--- config.mk ---
export PLATFORM = ihp-sg13g2
export DESIGN_NAME = dmux_stream
export DESIGN_NICKNAME = d
export VERILOG_FILES = /design/src/rtl/dmux_stream_pkg.sv /design/src/rtl/dmux_chan_reg.sv /design/src/rtl/dmux_stream.sv
export SDC_FILE = /design/constraint.sdc
export NUM_CORES = 1
export LEC_CHECK = 0
export ABC_AREA = 1
export BUFFER_PORTS_ARGS = -buffer_cell sg13g2_buf_2
export CORE_ASPECT_RATIO = 1.75
export CORE_MARGIN = 17
export CORE_UTILIZATION = 56
export DETAILED_ROUTE_END_ITERATION = 8
export PLACE_DENSITY = 0.81
export SLEW_MARGIN = 20
export SYNTH_ARGS = -nofsm -noshare
export SYNTH_HDL_FRONTEND = slang
export SYNTH_SLANG_ARGS = --single-unit
--- constraint.sdc ---
create_clock -name clk -period 1.5 [get_ports clk]
set_input_delay 0.15 -clock clk [delete_from_list [all_inputs] [get_ports clk]]
set_output_delay 0.15 -clock clk [all_outputs]
set_load 0.02 [all_outputs]
--- src/rtl/dmux_stream_pkg.sv ---
// Shared defaults and helpers for the dmux_stream word demultiplexer.
// Select width is derived from the channel count when not given explicitly.
package dmux_stream_pkg;

    localparam int DEF_WIDTH = 16;
    localparam int DEF_N     = 8;
    localparam int DEF_CNT_W = 8;

    // Select width: ceil(log2(n)), never below one bit.
    function automatic int sel_width(input int n);
        int w;
        w = 1;
        while ((1 << w) < n) begin
            w = w + 1;
        end
        return w;
    endfunction

endpackage

--- src/rtl/dmux_chan_reg.sv ---
// One-entry output register for a single dmux_stream channel.
// A load wins over a same-cycle drain, so the channel can refill while emptying.
module dmux_chan_reg
    import dmux_stream_pkg::*;
#(
    parameter int WIDTH = DEF_WIDTH
) (
    input  logic             clk,
    input  logic             reset,
    input  logic             load_i,
    input  logic [WIDTH-1:0] data_i,
    input  logic             out_ready_i,
    output logic             valid_o,
    output logic [WIDTH-1:0] data_o
);

    logic             valid_q, valid_d;
    logic [WIDTH-1:0] data_q, data_d;

    always_comb begin
        valid_d = valid_q;
        data_d  = data_q;
        if (load_i) begin
            valid_d = 1'b1;
            data_d  = data_i;
        end else if (valid_q && out_ready_i) begin
            valid_d = 1'b0;
        end
    end

    always_ff @(posedge clk) begin
        if (reset) begin
            valid_q <= 1'b0;
            data_q  <= '0;
        end else begin
            valid_q <= valid_d;
            data_q  <= data_d;
        end
    end

    assign valid_o = valid_q;
    assign data_o  = data_q;

endmodule

--- src/rtl/dmux_stream.sv ---
// Registered 1-to-N valid/ready demultiplexer with broadcast mode and a
// saturating counter of words dropped for an out-of-range select.
module dmux_stream
    import dmux_stream_pkg::*;
#(
    parameter int WIDTH = DEF_WIDTH,
    parameter int N     = DEF_N,
    parameter int SEL_W = sel_width(N),
    parameter int CNT_W = DEF_CNT_W
) (
    input  logic               clk,
    input  logic               reset,
    input  logic               in_valid,
    output logic               in_ready,
    input  logic [WIDTH-1:0]   in_data,
    input  logic [SEL_W-1:0]   in_sel,
    input  logic               in_bcast,
    output logic [N-1:0]       out_valid,
    input  logic [N-1:0]       out_ready,
    output logic [N*WIDTH-1:0] out_data,
    output logic [CNT_W-1:0]   drop_cnt
);

    localparam logic [SEL_W:0] N_EXT = (SEL_W + 1)'(N);

    logic [N-1:0]     chan_free;
    logic [N-1:0]     sel_onehot;
    logic [N-1:0]     load_vec;
    logic             sel_in_range;
    logic             accept;
    logic [CNT_W-1:0] drop_q, drop_d;

    assign chan_free    = ~out_valid | out_ready;
    assign sel_in_range = ({1'b0, in_sel} < N_EXT);

    always_comb begin
        sel_onehot = '0;
        for (int i = 0; i < N; i++) begin
            sel_onehot[i] = (in_sel == SEL_W'(i));
        end
    end

    // Out-of-range unicast words are always taken so the producer never stalls on them.
    always_comb begin
        in_ready = 1'b0;
        if (!reset) begin
            if (in_bcast) begin
                in_ready = &chan_free;
            end else if (sel_in_range) begin
                in_ready = |(chan_free & sel_onehot);
            end else begin
                in_ready = 1'b1;
            end
        end
    end

    assign accept = in_valid && in_ready;

    always_comb begin
        load_vec = '0;
        if (accept) begin
            load_vec = in_bcast ? {N{1'b1}} : sel_onehot;
        end
    end

    always_comb begin
        drop_d = drop_q;
        if (accept && !in_bcast && !sel_in_range && (drop_q != {CNT_W{1'b1}})) begin
            drop_d = drop_q + 1'b1;
        end
    end

    always_ff @(posedge clk) begin
        if (reset) begin
            drop_q <= '0;
        end else begin
            drop_q <= drop_d;
        end
    end

    assign drop_cnt = drop_q;

    for (genvar g = 0; g < N; g++) begin : g_chan
        dmux_chan_reg #(
            .WIDTH(WIDTH)
        ) u_chan (
            .clk        (clk),
            .reset      (reset),
            .load_i     (load_vec[g]),
            .data_i     (in_data),
            .out_ready_i(out_ready[g]),
            .valid_o    (out_valid[g]),
            .data_o     (out_data[g*WIDTH +: WIDTH])
        );
    end

endmodule
Word-level counts from Yosys, hierarchy flattened. Cells that the tools add are included.

Equality and inequality tests: 7. Reduce and logical (&&, ||, !) cells: 20. Bitwise operators: 3. Muxes and demuxes: 20.

Operator list (number): $mux W1 (18); $mux W8 (2); $reduce_bool A2 Y1 (8); $eq A3 B3 Y1 const B (4); $logic_and A1 B1 Y1 (9); $and A8 B8 Y8 (1); $not A8 Y8 (1); $or A8 B8 Y8 (1); $reduce_and A8 Y1 (1); $reduce_or A8 Y1 (1); $eq A3 B2 Y1 const B (2); $eq A3 B1 Y1 const B (1); $logic_not A3 Y1 (1).

Input port bits: 31. Bits in registers: 136.

Longest topological paths before layout. Gate-level depths: netlist (run 1).

Depth after elaboration: 9. Gate-level depth with buffers: 14.

Modules after synthesis. A second synthesis (run 1) with hierarchy kept.

Cell total of the unflattened synthesis: 675. Area total of the unflattened synthesis: 13432.0 um^2.

Modules (own cells, without submodules): dmux_chan_reg (area each 1589.4 um^2, seq. area each 832.8 um^2, instances 8, cells an instance 75); dmux_stream (area each 716.7 um^2, seq. area each 0.0 um^2, instances 1, cells an instance 75).

Worst setup path after synthesis (run 1). Ideal clock, no wire load.

Kind: input port to flip-flop. Start: input out_ready[5]. End: register g_chan[2].u_chan.data_q[15]. Setup time: 118 ps. Slack: 368 ps. Stages: 9. Data arrival time: 1014 ps. Cell sequence: inv_1 nand2_1 nand4_1 or3_2 a21oi_2 buf_8 buf_8 nand4_1 nor2b_2.

Longest elaborated chain between the ends: 7. Elaborated cells on any way between the ends: 8. Those cells by class: mux: 3; bitwise: 2; reduce/logical: 3.

RTL lines: start: declaration (line dmux_stream.sv:19) `input logic [N-1:0] out_ready,`; $or A8 B8 Y8 * (line dmux_stream.sv:33) `assign chan_free = ~out_valid | out_ready;`; $and A8 B8 Y8 (line dmux_stream.sv:50) `in_ready = |(chan_free & sel_onehot);`; $reduce_or A8 Y1 (line dmux_stream.sv:50); $mux W1 * (line dmux_stream.sv:47) `if (in_bcast) begin`; $mux W1 * (line dmux_stream.sv:46) `if (!reset) begin`; $logic_and A1 B1 Y1 * (line dmux_stream.sv:57) `assign accept = in_valid && in_ready;`; $mux W8 * (line dmux_stream.sv:61) `if (accept) begin`; end signal: assignment (line dmux_chan_reg.sv:37) `data_q <= data_d;`; end: declaration (line dmux_chan_reg.sv:18) `logic [WIDTH-1:0] data_q, data_d;`.

Mark *: on every way between the ends. The rest lies on a longest branch, timed or not. A chain may end at the register's enable or synchronous reset.

Worst setup path after layout (run 1).
Start: register g_chan[2].u_chan.valid_q. End: register g_chan[1].u_chan.data_q[10].

Longest elaborated chain between the ends: 8. Elaborated cells on any way between the ends: 9. Those cells by class: mux: 3; bitwise: 3; reduce/logical: 3.

RTL lines: start: declaration (line dmux_chan_reg.sv:17) `logic valid_q, valid_d;`; start signal: assignment (line dmux_chan_reg.sv:36) `valid_q <= valid_d;`; $not A8 Y8 * (line dmux_stream.sv:33); $or A8 B8 Y8 * (line dmux_stream.sv:33); $and A8 B8 Y8 (line dmux_stream.sv:50); $reduce_or A8 Y1 (line dmux_stream.sv:50); $mux W1 * (line dmux_stream.sv:47); $mux W1 * (line dmux_stream.sv:46); $logic_and A1 B1 Y1 * (line dmux_stream.sv:57); $mux W8 * (line dmux_stream.sv:61); end signal: assignment (line dmux_chan_reg.sv:37); end: declaration (line dmux_chan_reg.sv:18).

Marks and branches as above.

==> impl_results.md, run 1 <==
- CP arrival: 1.81 ns
- Hold path depth: 4
- Number of vias per cell: 5.328
- Die Wd: 155.0 µm
- Post-synth design cell area: 0.01435 mm²
- Critical Path RT: 1.74 ns
- Max FO, Critical Path: 7
- Setup-failing EPs final: 6
- Share of the core filled with cells: 0.7521
- Post-Route WL: 34870 µm
- Mapped Cells: 958
- Delay of the slowest critical-path stage: 0.21 ns
- Flops & latches, synth: 136
- Power Dens Cells: 581.8 mW/mm²
- Tmin final: 1.564 ns
- CTS Sinks: 136
- Worst hold slack: 0.02383 ns
- Area delta synth->final: 31.31%
- Share of cells above drive strength 1: 0.2828
- Global-route wire length before repair: 50920 µm
- Measured slew at the worst slew-check pin: 0.3729 ns
- Buffers added on ports: 167
- Top cells by area, synth: dfrbpq_1 (46%), nand4_1 (10%), nand2_1 (9.1%)
- Core Rows: 55
- Failing checks: fanout limit, setup timing
- Crit-path slowest cell: or3_2
- Die height: 245.7 µm
- Routability cong.: 0.5255
- Starting density of the core: 0.5728
- TritonCTS clock tree: built
- CP delay by family, top: simple AND/OR/NAND/NOR gates
- Nets: 1429
- Crit-path cells: nand2b_2, nand4_1, or3_2, buf_2, a21oi_2, buf_2, buf_8, buf_16, buf_16, nand4_1, nor2b_2
- Hpwl dp: 24690 µm
- Syn avg cell area: 14.98 µm²
- Max-fanout violation count: 1
- Slew Viols, Final: 0
- Clock Skew: 0.01396 ns
- Initial antenna violation count: 0
- Top Ports: 176
- Status: complete, but fails checks
- Yosys cell types: 26
- Drt first pass iters: 5
- Tap cells: 0
- Grt total ovfl: 0
- Final worst slack: -0.06405 ns
- CP bufs+invs: 5
- CTS Buf Count: 49
- Placed instance count: 1308
- RSZ-0062 raised after global routing: yes
- Cell chosen for the clock root: buf_8
- Fin crit share: 1.043
- Crit path kind: flop to flop
- Clock Latency Late Sink: 0.37 ns
- Maximum clock insertion buffer count: 3
- H-Tree Depth: 5
- Lkg Pwr: 526.8 nW
- Max_cap viols: 0
- Vias in the first global route: 7171
- Relative max-transition margin: 0.8513
- Reg2Reg Depth: 11
- GR Util All Layers: 0.1195
- Non-Filler Instances: 1404
- Drt wl/cell: 24.84 µm
- Hold Crit Class: input port to flop
- F_max: 0.6394 GHz
- Syn. warnings: 1
- Critical path depth: 11
- Post-synthesis sequential area ratio: 0.4644
- Max VDD drop: 0.01001 V
- Top cell type's share of synthesized area: 0.4644
- Biggest area consumer among synthesized cells: dfrbpq_1
- DR DRC count: 0
- N_diodes: 0
- Iteration-0 DRC Markers: 447
- Final hold vios: 0
- Reg clk slew, reported paths: 0.03 ns
- Largest net degree at the start of global routing: 17
- Vias: 7480
- Worst Setup Start Kind: flop
- DIE AREA: 0.03809 mm²
- Post-route ant nets: 0
- Crit. End Element: flop
- Placeable Area: 0.02505 mm²
[flip-flops by register name (all words and copies together) (netlist names)]
signal / count
g_chan.u_chan.valid_o: 8
g_chan.u_chan.data_o: 128
[cell usage after synthesis (all sizes together)]
master    n
tielo     1
buf      93
dfrbpq  136
a21o      4
tiehi     1
inv     153
nand2b    6
or3       1
nor2b   129
a21oi     9
nor3      2
o21ai     2
nand3     5
nor2      6
nand4   137
nand2   273
[cells by family (layout without fill, tap and decap cells)]
| family | count (synthesis) | after routing | synth area share |
|---|---|---|---|
| buffers and inverters | 246 | 550 | 0.1595 |
| AND/OR/NAND/NOR | 559 | 559 | 0.3642 |
| other | 2 | 144 | 0.001012 |
| flip-flops | 136 | 136 | 0.4644 |
| AO/OA/AOI/OAI | 15 | 15 | 0.01088 |
[cell usage in the layout (no fill, tap or decap), types with 4 or more instances in the layout]
cell | synthesis | routed
buf_2 | 5 | 188
nand2_1 | 180 | 173
inv_1 | 149 | 157
nand4_1 | 137 | 137
tiehi | 1 | 136
dfrbpq_1 | 136 | 133
buf_1 | 49 | 126
nor2b_1 | 116 | 113
nand2_2 | 93 | 100
buf_8 | 22 | 45
buf_16 | 9 | 22
nor2b_2 | 13 | 16
tielo | 1 | 8
buf_4 | 8 | 8
a21oi_1 | 8 | 7
nand3_1 | 5 | 5
a21o_1 | 4 | 4
[path summary, 6_finish.rpt]
check | startpoint | end | slack (ns)
max | g_chan[2].u_chan.valid_o | g_chan[1].u_chan.data_o[10] | -0.06
min reg2reg | g_chan[1].u_chan.data_o[5] | g_chan[1].u_chan.data_o[5] | 0.35
min | out_ready[0] | g_chan[0].u_chan.valid_o | 0.02
max reg2reg | g_chan[2].u_chan.valid_o | g_chan[1].u_chan.data_o[10] | -0.06
[stage by stage]
step | area [µm²] | power (W) | setup TNS (ns) | worst slack [ns]
finish | 18840 | 0.01096 | -0.1261 | -0.06405
global route | 18840 | 0.01127 | -1.375 | -0.1176
CTS | 18490 | 0.01087 | -0.02046 | -0.01570
detailed placement | 16640 | 0.006330 | -4.862 | -0.1187
global placement | 16640 | 0.006307 | -2.703 | -0.1228
floorplan | 15380 | 0.006036 | 0 | 0.3675
[per-layer routing]
metal	vias up	routed length [µm]	global-route usage
Metal4	14	2051	0.009287
Metal5	-	60	0
Metal1	3832	-	-
Metal2	3343	18260	0.3046
Metal3	291	14500	0.1776
[tightest hold or removal path, delay by kind of cell]
kind	cells	cell delay, ns
buffers and inverters	2	0.08
AOI/OAI and AO/OA	1	0.06
and+or+nand+nor	1	0.05
[area by class of cell]
type                    instances  area [µm²]
flip-flops and latches        136        6668
fillers                      1180        6209
multi-input cells             574        5443
repair buffers                340        3291
clock buffers                  49        1504
tie cells                     144        1045
inverters                     153       843.7
clock inverters                 8       43.55
[timing repair]
item,4_1_cts,5_1_grt
gates resized for setup,20,37
setup buffers,30,11
hold buffers,0,0
endpoints found under the setup margin,47,111
pin swaps,8,9
[where the power goes]
| group | switching, W | internal (W) |
|---|---|---|
| registers | 0.0000627 | 0.00516 |
| logic | 0.000728 | 0.000476 |
| clock network | 0.00136 | 0.00317 |
(Power assumes the default switching activity.)
==> run 2, diff against run 1 <==
BUFFER_PORTS_ARGS = unset   (was -buffer_cell sg13g2_buf_2)
CORE_UTILIZATION = 63   (was 56)
DONT_BUFFER_PORTS = 1   (was unset)
HOLD_SLACK_MARGIN = 0.12   (was unset)
==> impl_results.md, run 2 (synthesis gave the netlist of run 1 again) <==
- Share of cells above drive strength 1: 0.1750 (-0.1077)
- Relative max-transition margin: 0.8370 (-0.01433)
- Tap cells: 0 (unchanged)
- CTS Buf Count: 49 (unchanged)
- Hpwl dp: 22380 µm (-9.4%)
- Metal2 Use GR: 0.3225 (+0.01789)
- Hold Crit Class: input port to flop
- Area delta synth->final: 16.74%
- Commonest non-fill, non-tap cell in the layout: nand2_1
- Die Wd: 148.1 µm (-4.5%)
- DP Worst Slack: 0.06799 ns (+0.1867 ns)
- Grt total ovfl: 0 (unchanged)
- Cell chosen for the clock root: buf_8
- Max_cap viols: 0 (unchanged)
- Routability cong.: 0.5378 (+2.3%)
- Most Used Layer, Global Route: Metal2
- Commonest cells after routing, fill and taps aside: nand2_1 (174), inv_1 (157), nand4_1 (137), dfrbpq_1 (136), tiehi (136)
- TritonCTS clock tree: built
- GR Util All Layers: 0.1254 (+0.005878)
- Crit path kind: input port to flop
- Non-Filler Instances: 1177 (-16%)
- Fill cells: 987 (-16%)
- Fin crit share: 1.005 (-0.03806)
- Worst hold slack: 0.1061 ns (+0.08226 ns)
- Hold path depth: 3 (-1)
- Clock Latency Late Sink: 0.37 ns (about the same)
- RSZ-0062 raised after global routing: yes
- Final worst slack: -0.006956 ns (+0.05709 ns)
- Crit. End Element: flop
- Metal3 Resource Use GR: 0.1895 (+0.01190)
- Vias: 6671 (-11%)
- Drt wl/cell: 28.07 µm (+13%)
- F_max: 0.6636 GHz (+3.8%)
- Delay of the slowest critical-path stage: 0.41 ns (+0.20 ns)
- Global-route wire length before repair: 47620 µm (-6.5%)
- Placed instance count: 1102 (-16%)
- Status: complete, but fails checks
- Lkg Pwr: 473.2 nW (-10%)
- Post-route ant nets: 0 (unchanged)
- H-Tree Depth: 5 (unchanged)
- Max-fanout violation count: 3 (+2)
- Placeable Area: 0.02236 mm² (-11%)
- GR Util Metal4: 0.003507 (-0.005780)
- Critical Path RT: 1.73 ns (about the same)
- Crit-path slowest cell: dlygate4sd3_1
- Placed cell areas: 0.01478 mm² (-11%)
- Finished Cell Area: 0.01675 mm² (-11%)
- Failing checks: fanout limit, setup timing
- Share of the core filled with cells: 0.7490 (-0.003093)
- Starting density of the core: 0.6416 (+0.06883)
- Core Rows: 52 (-5.5%)
- Iteration-0 DRC Markers: 504 (+13%)
- Measured slew at the worst slew-check pin: 0.4088 ns (+0.03592 ns)
- Buffers added on ports: 0 (-100%)
- CP arrival: 1.74 ns (-0.07 ns)
- Clock Skew: 0.008574 ns (-0.005387 ns)
- Max VDD drop: 0.008208 V (-18%)
- Initial antenna violation count: 0 (unchanged)
- Nets: 1202 (-16%)
- Power Dens Cells: 641.9 mW/mm² (+10%)
- Vias in the first global route: 6210 (-13%)
- Most used cell, CP: buf_1
- Max FO, Critical Path: 8 (+1)
- Reg2Reg Depth: 9 (-2)
- Number of vias per cell: 5.668 (+6.4%)
- Die height: 233.6 µm (-4.9%)
- Worst Setup Start Kind: input port
- Reg clk slew, reported paths: 0.03 ns (about the same)
- CTS Sinks: 136 (unchanged)
- Largest net degree at the start of global routing: 137 (+120)
- Setup-failing EPs final: 1 (-5)
- Maximum clock insertion buffer count: 3 (unchanged)
- CP bufs+invs: 7 (+2)
- Crit-path cells: dlygate4sd3_1, buf_1, inv_4, buf_1, buf_1, buf_1, buf_1, nand2_1, nor2b_1
- N_diodes: 0 (unchanged)
- Critical path depth: 9 (-2)
- Slew Viols, Final: 0 (unchanged)
- Drt first pass iters: 5 (unchanged)
- CP delay by family, top: buffers and inverters
- Tmin final: 1.507 ns (-0.05709 ns)
- DIE AREA: 0.03459 mm² (-9.2%)
- DR DRC count: 0 (unchanged)
- Top Ports: 176 (unchanged)
- Final hold vios: 0 (unchanged)
- Max reg flops: 128 (unchanged)
- Post-Route WL: 33040 µm (-5.2%)
run 2: layer usage:
layer   wire length [µm]  part of all wire
Metal2             17260              0.52
Metal3             14230              0.43
Metal4              1556             0.047
Metal5                 0                 0
run 2: worst register-to-register path, delay by kind of cell, from the launching register on:
family,cells,stage delay (ns)
AND/OR/NAND/NOR,5,0.64
buffers and inverters,3,0.38
flip-flops,1,0.18
AO/OA/AOI/OAI,1,0.09
run 2: final timing paths:
check,from,slack (ns),end
max reg2reg,g_chan[0].u_chan.valid_o,0.11,g_chan[1].u_chan.data_o[2]
max,reset,-0.007,g_chan[2].u_chan.data_o[4]
min reg2reg,g_chan[6].u_chan.valid_o,0.32,g_chan[6].u_chan.valid_o
min,in_valid,0.11,g_chan[7].u_chan.valid_o
run 2: final cells by class:
cell class | count | area (µm²) | share of cell area
flip-flops and latches | 136 | 6662 | 0.3978
multi-input cells | 574 | 5423 | 0.3238
clock buffers | 49 | 1504 | 0.08981
repair buffers | 113 | 1227 | 0.07323
tie cells | 144 | 1045 | 0.06240
inverters | 153 | 843.7 | 0.05037
clock inverters | 8 | 43.55 | 0.002600
run 2: where the power goes:
part	internal [W]	switching (W)
registers	0.00516	0.000194
logic	0.000308	0.000538
clock network	0.00317	0.00137
run 2: stage by stage:
step,setup TNS (ns),power (W)
final,-0.006956,0.01075
after global placement,0,0.006109
after global routing,-0.1457,0.01104
after floorplan,0,0.006036
after CTS,0,0.01068
after detailed placement,0,0.006125
run 2: repair_timing:
| item | CTS | global route |
|---|---|---|
| endpoints found under the setup margin | 1 | 57 |
| gates cloned | 0 | 0 |
| setup buffers | 1 | 1 |
| endpoints found under the hold margin | 136 | 62 |
| pin swaps | 3 | 1 |
| hold buffers | 15 | 6 |
| gates resized for setup | 8 | 12 |
==> run 3, diff against run 2 <==
CORE_UTILIZATION = 68   (was 63)
HOLD_SLACK_MARGIN = 0.05   (was 0.12)
PLACE_DENSITY = 0.87   (was 0.81)
clock period = 1.9 ns   (was 1.5 ns; I/O delays follow)
==> impl_results.md, run 3 (synthesis gave the netlist of run 1 again) <==
- R2r setup slk: 0.11 ns (about the same)
- Final worst slack: 0.1107 ns (+0.1177 ns)
- F_max: 0.5589 GHz
- Top Ports: 176 (unchanged)
- Slew Viols, Final: 0 (unchanged)
- Tmin final: 1.789 ns
- Tap cells: 0 (unchanged)
- Number of vias per cell: 5.857 (+3.3%)
- Max FO, Critical Path: 8 (unchanged)
- Routability cong.: 0.5275 (-1.9%)
- Die height: 226.2 µm (-3.2%)
- Worst hold slack: 0.01502 ns (-0.09107 ns)
- Global-route wire length before repair: 49730 µm (+4.4%)
- Final hold vios: 0 (unchanged)
- Buffers added on ports: 0 (unchanged)
- Measured slew at the worst slew-check pin: 0.4033 ns (-0.005481 ns)
- Fin crit share: 0.9417
- Placed instance count: 1097 (-0.45%)
- Max VDD drop: 0.009182 V (+12%)
- WL Metal2: 16960 µm (-1.7%)
- CTS Buf Count: 49 (unchanged)
- H-Tree Depth: 5 (unchanged)
- DIE AREA: 0.03252 mm² (-6.0%)
- GR Util All Layers: 0.1393 (+0.01390)
- Core Rows: 50 (-3.8%)
- Drt first pass iters: 5 (unchanged)
- Placeable Area: 0.02068 mm² (-7.5%)
- Grt total ovfl: 0 (unchanged)
- Share of the core filled with cells: 0.7904 (+0.04133)
- Commonest cells after routing, fill and taps aside: nand2_1 (180), inv_1 (157), nand4_1 (137), dfrbpq_1 (136), tiehi (136)
- TritonCTS clock tree: built
- Setup TNS: 0 ns (+0.006956 ns)
- Uppermost layer routed: Metal5
- Commonest non-fill, non-tap cell in the layout: nand2_1
- Share of cells above drive strength 1: 0.1545 (-0.02051)
- Non-Filler Instances: 1165 (-1.0%)
- Critical Path RT: 2.15 ns (+0.42 ns)
- Post-Route WL: 33700 µm (+2.0%)
- Worst Setup Start Kind: flop
- Area delta synth->final: 13.95%
- Post_cts resized: 0 (-8)
- DR DRC count: 0 (unchanged)
- Max reg flops: 128 (unchanged)
- Crit path kind: flop to flop
- Starting density of the core: 0.6936 (+0.05200)
- Clock Skew: 0.01110 ns (+0.002523 ns)
- Reg clk slew, reported paths: 0.03 ns (about the same)
- Power Dens Cells: 515.5 mW/mm² (-20%)
- Maximum clock insertion buffer count: 3 (unchanged)
- Cell chosen for the clock root: buf_8
- Max-fanout violation count: 1 (-2)
- Vias in the first global route: 6420 (+3.4%)
- Hpwl dp: 22800 µm (+1.9%)
- Iteration-0 DRC Markers: 522 (+3.6%)
- CP arrival: 2.04 ns (+0.30 ns)
- Max_cap viols: 0 (unchanged)
- Metal4 wire len: 2633 µm (+69%)
- Setup-failing EPs final: 0 (-1)
- Largest net degree at the start of global routing: 137 (unchanged)
- Routed wl Metal3: 14070 µm (-1.1%)
- Hold Crit Class: input port to flop
- Vias: 6823 (+2.3%)
- Crit. End Element: flop
- Drt wl/cell: 28.92 µm (+3.0%)
- Relative max-transition margin: 0.8391 (+0.002186)
- Lkg Pwr: 390.7 nW (-17%)
- N_diodes: 0 (unchanged)
- Die Wd: 143.8 µm (-2.9%)
- Status: complete, but fails checks
- DP Worst Slack: 0.2265 ns (+0.1585 ns)
- Clock Latency Late Sink: 0.37 ns (about the same)
- Nets: 1190 (-1.0%)
- Post-route ant nets: 0 (unchanged)
- CTS Sinks: 136 (unchanged)
- RSZ-0062 raised after global routing: no
- Failing checks: fanout limit
- Initial antenna violation count: 0 (unchanged)
-- run 3: what timing repair did --
item | 4_1_cts | 5_1_grt
setup buffers | 0 | 2
hold buffers | 6 | 2
hold endpoints to repair | 11 | 3
endpoints found under the setup margin | 0 | 1
-- run 3: path summary, 6_finish.rpt --
check,start,end,depth (start not counted)
worst max-delay path,g_chan[5].u_chan.valid_o,g_chan[6].u_chan.valid_o,10
worst min register to register,g_chan[5].u_chan.data_o[8],g_chan[5].u_chan.data_o[8],4
worst max register to register,g_chan[5].u_chan.valid_o,g_chan[6].u_chan.valid_o,10
worst min-delay path,in_valid,g_chan[7].u_chan.data_o[14],2
-- run 3: power breakdown --
part           internal, W  switching, W
logic             0.000203      0.000398
clock network      0.00250       0.00109
registers          0.00408      0.000158
total              0.00678       0.00164
-- run 3: routing by layer --
| layer | global-route usage | vias to the layer above |
|---|---|---|
| Metal1 | - | 3366 |
| Metal2 | 0.3591 | 3107 |
| Metal3 | 0.1996 | 344 |
| Metal4 | 0.01394 | 6 |
| Metal5 | 0 | - |
-- run 3: per-stage QoR --
step / area, µm² / power (W)
2_1_floorplan: 15380 / 0.004765
3_3_place_gp: 14650 / 0.004804
3_5_place_dp: 14650 / 0.004821
4_1_cts: 16290 / 0.008394
5_1_grt: 16350 / 0.008637
6_report: 16350 / 0.008428
-- run 3: area by class of cell --
type | instances | area, µm²
fill | 853 | 4336
tie | 144 | 1045
sequential | 136 | 6662
multi-input combinational | 574 | 5382
timing repair buffer | 101 | 867.3
clock inverter | 8 | 43.55
inverter | 153 | 843.7
clock buffer | 49 | 1504
-- run 3: critical path, cell delays in order (launching register included) --
cell and delay, ns:
dfrbpq_1 0.23, nand2_1 0.14, nand3_1 0.13, nand2_1 0.08, nor2_2 0.04, nand2_2 0.04, nand2_2 0.07, nand2_2 0.12
nand4_1 0.33, a21oi_1 0.12, dlygate4sd3_1 0.39
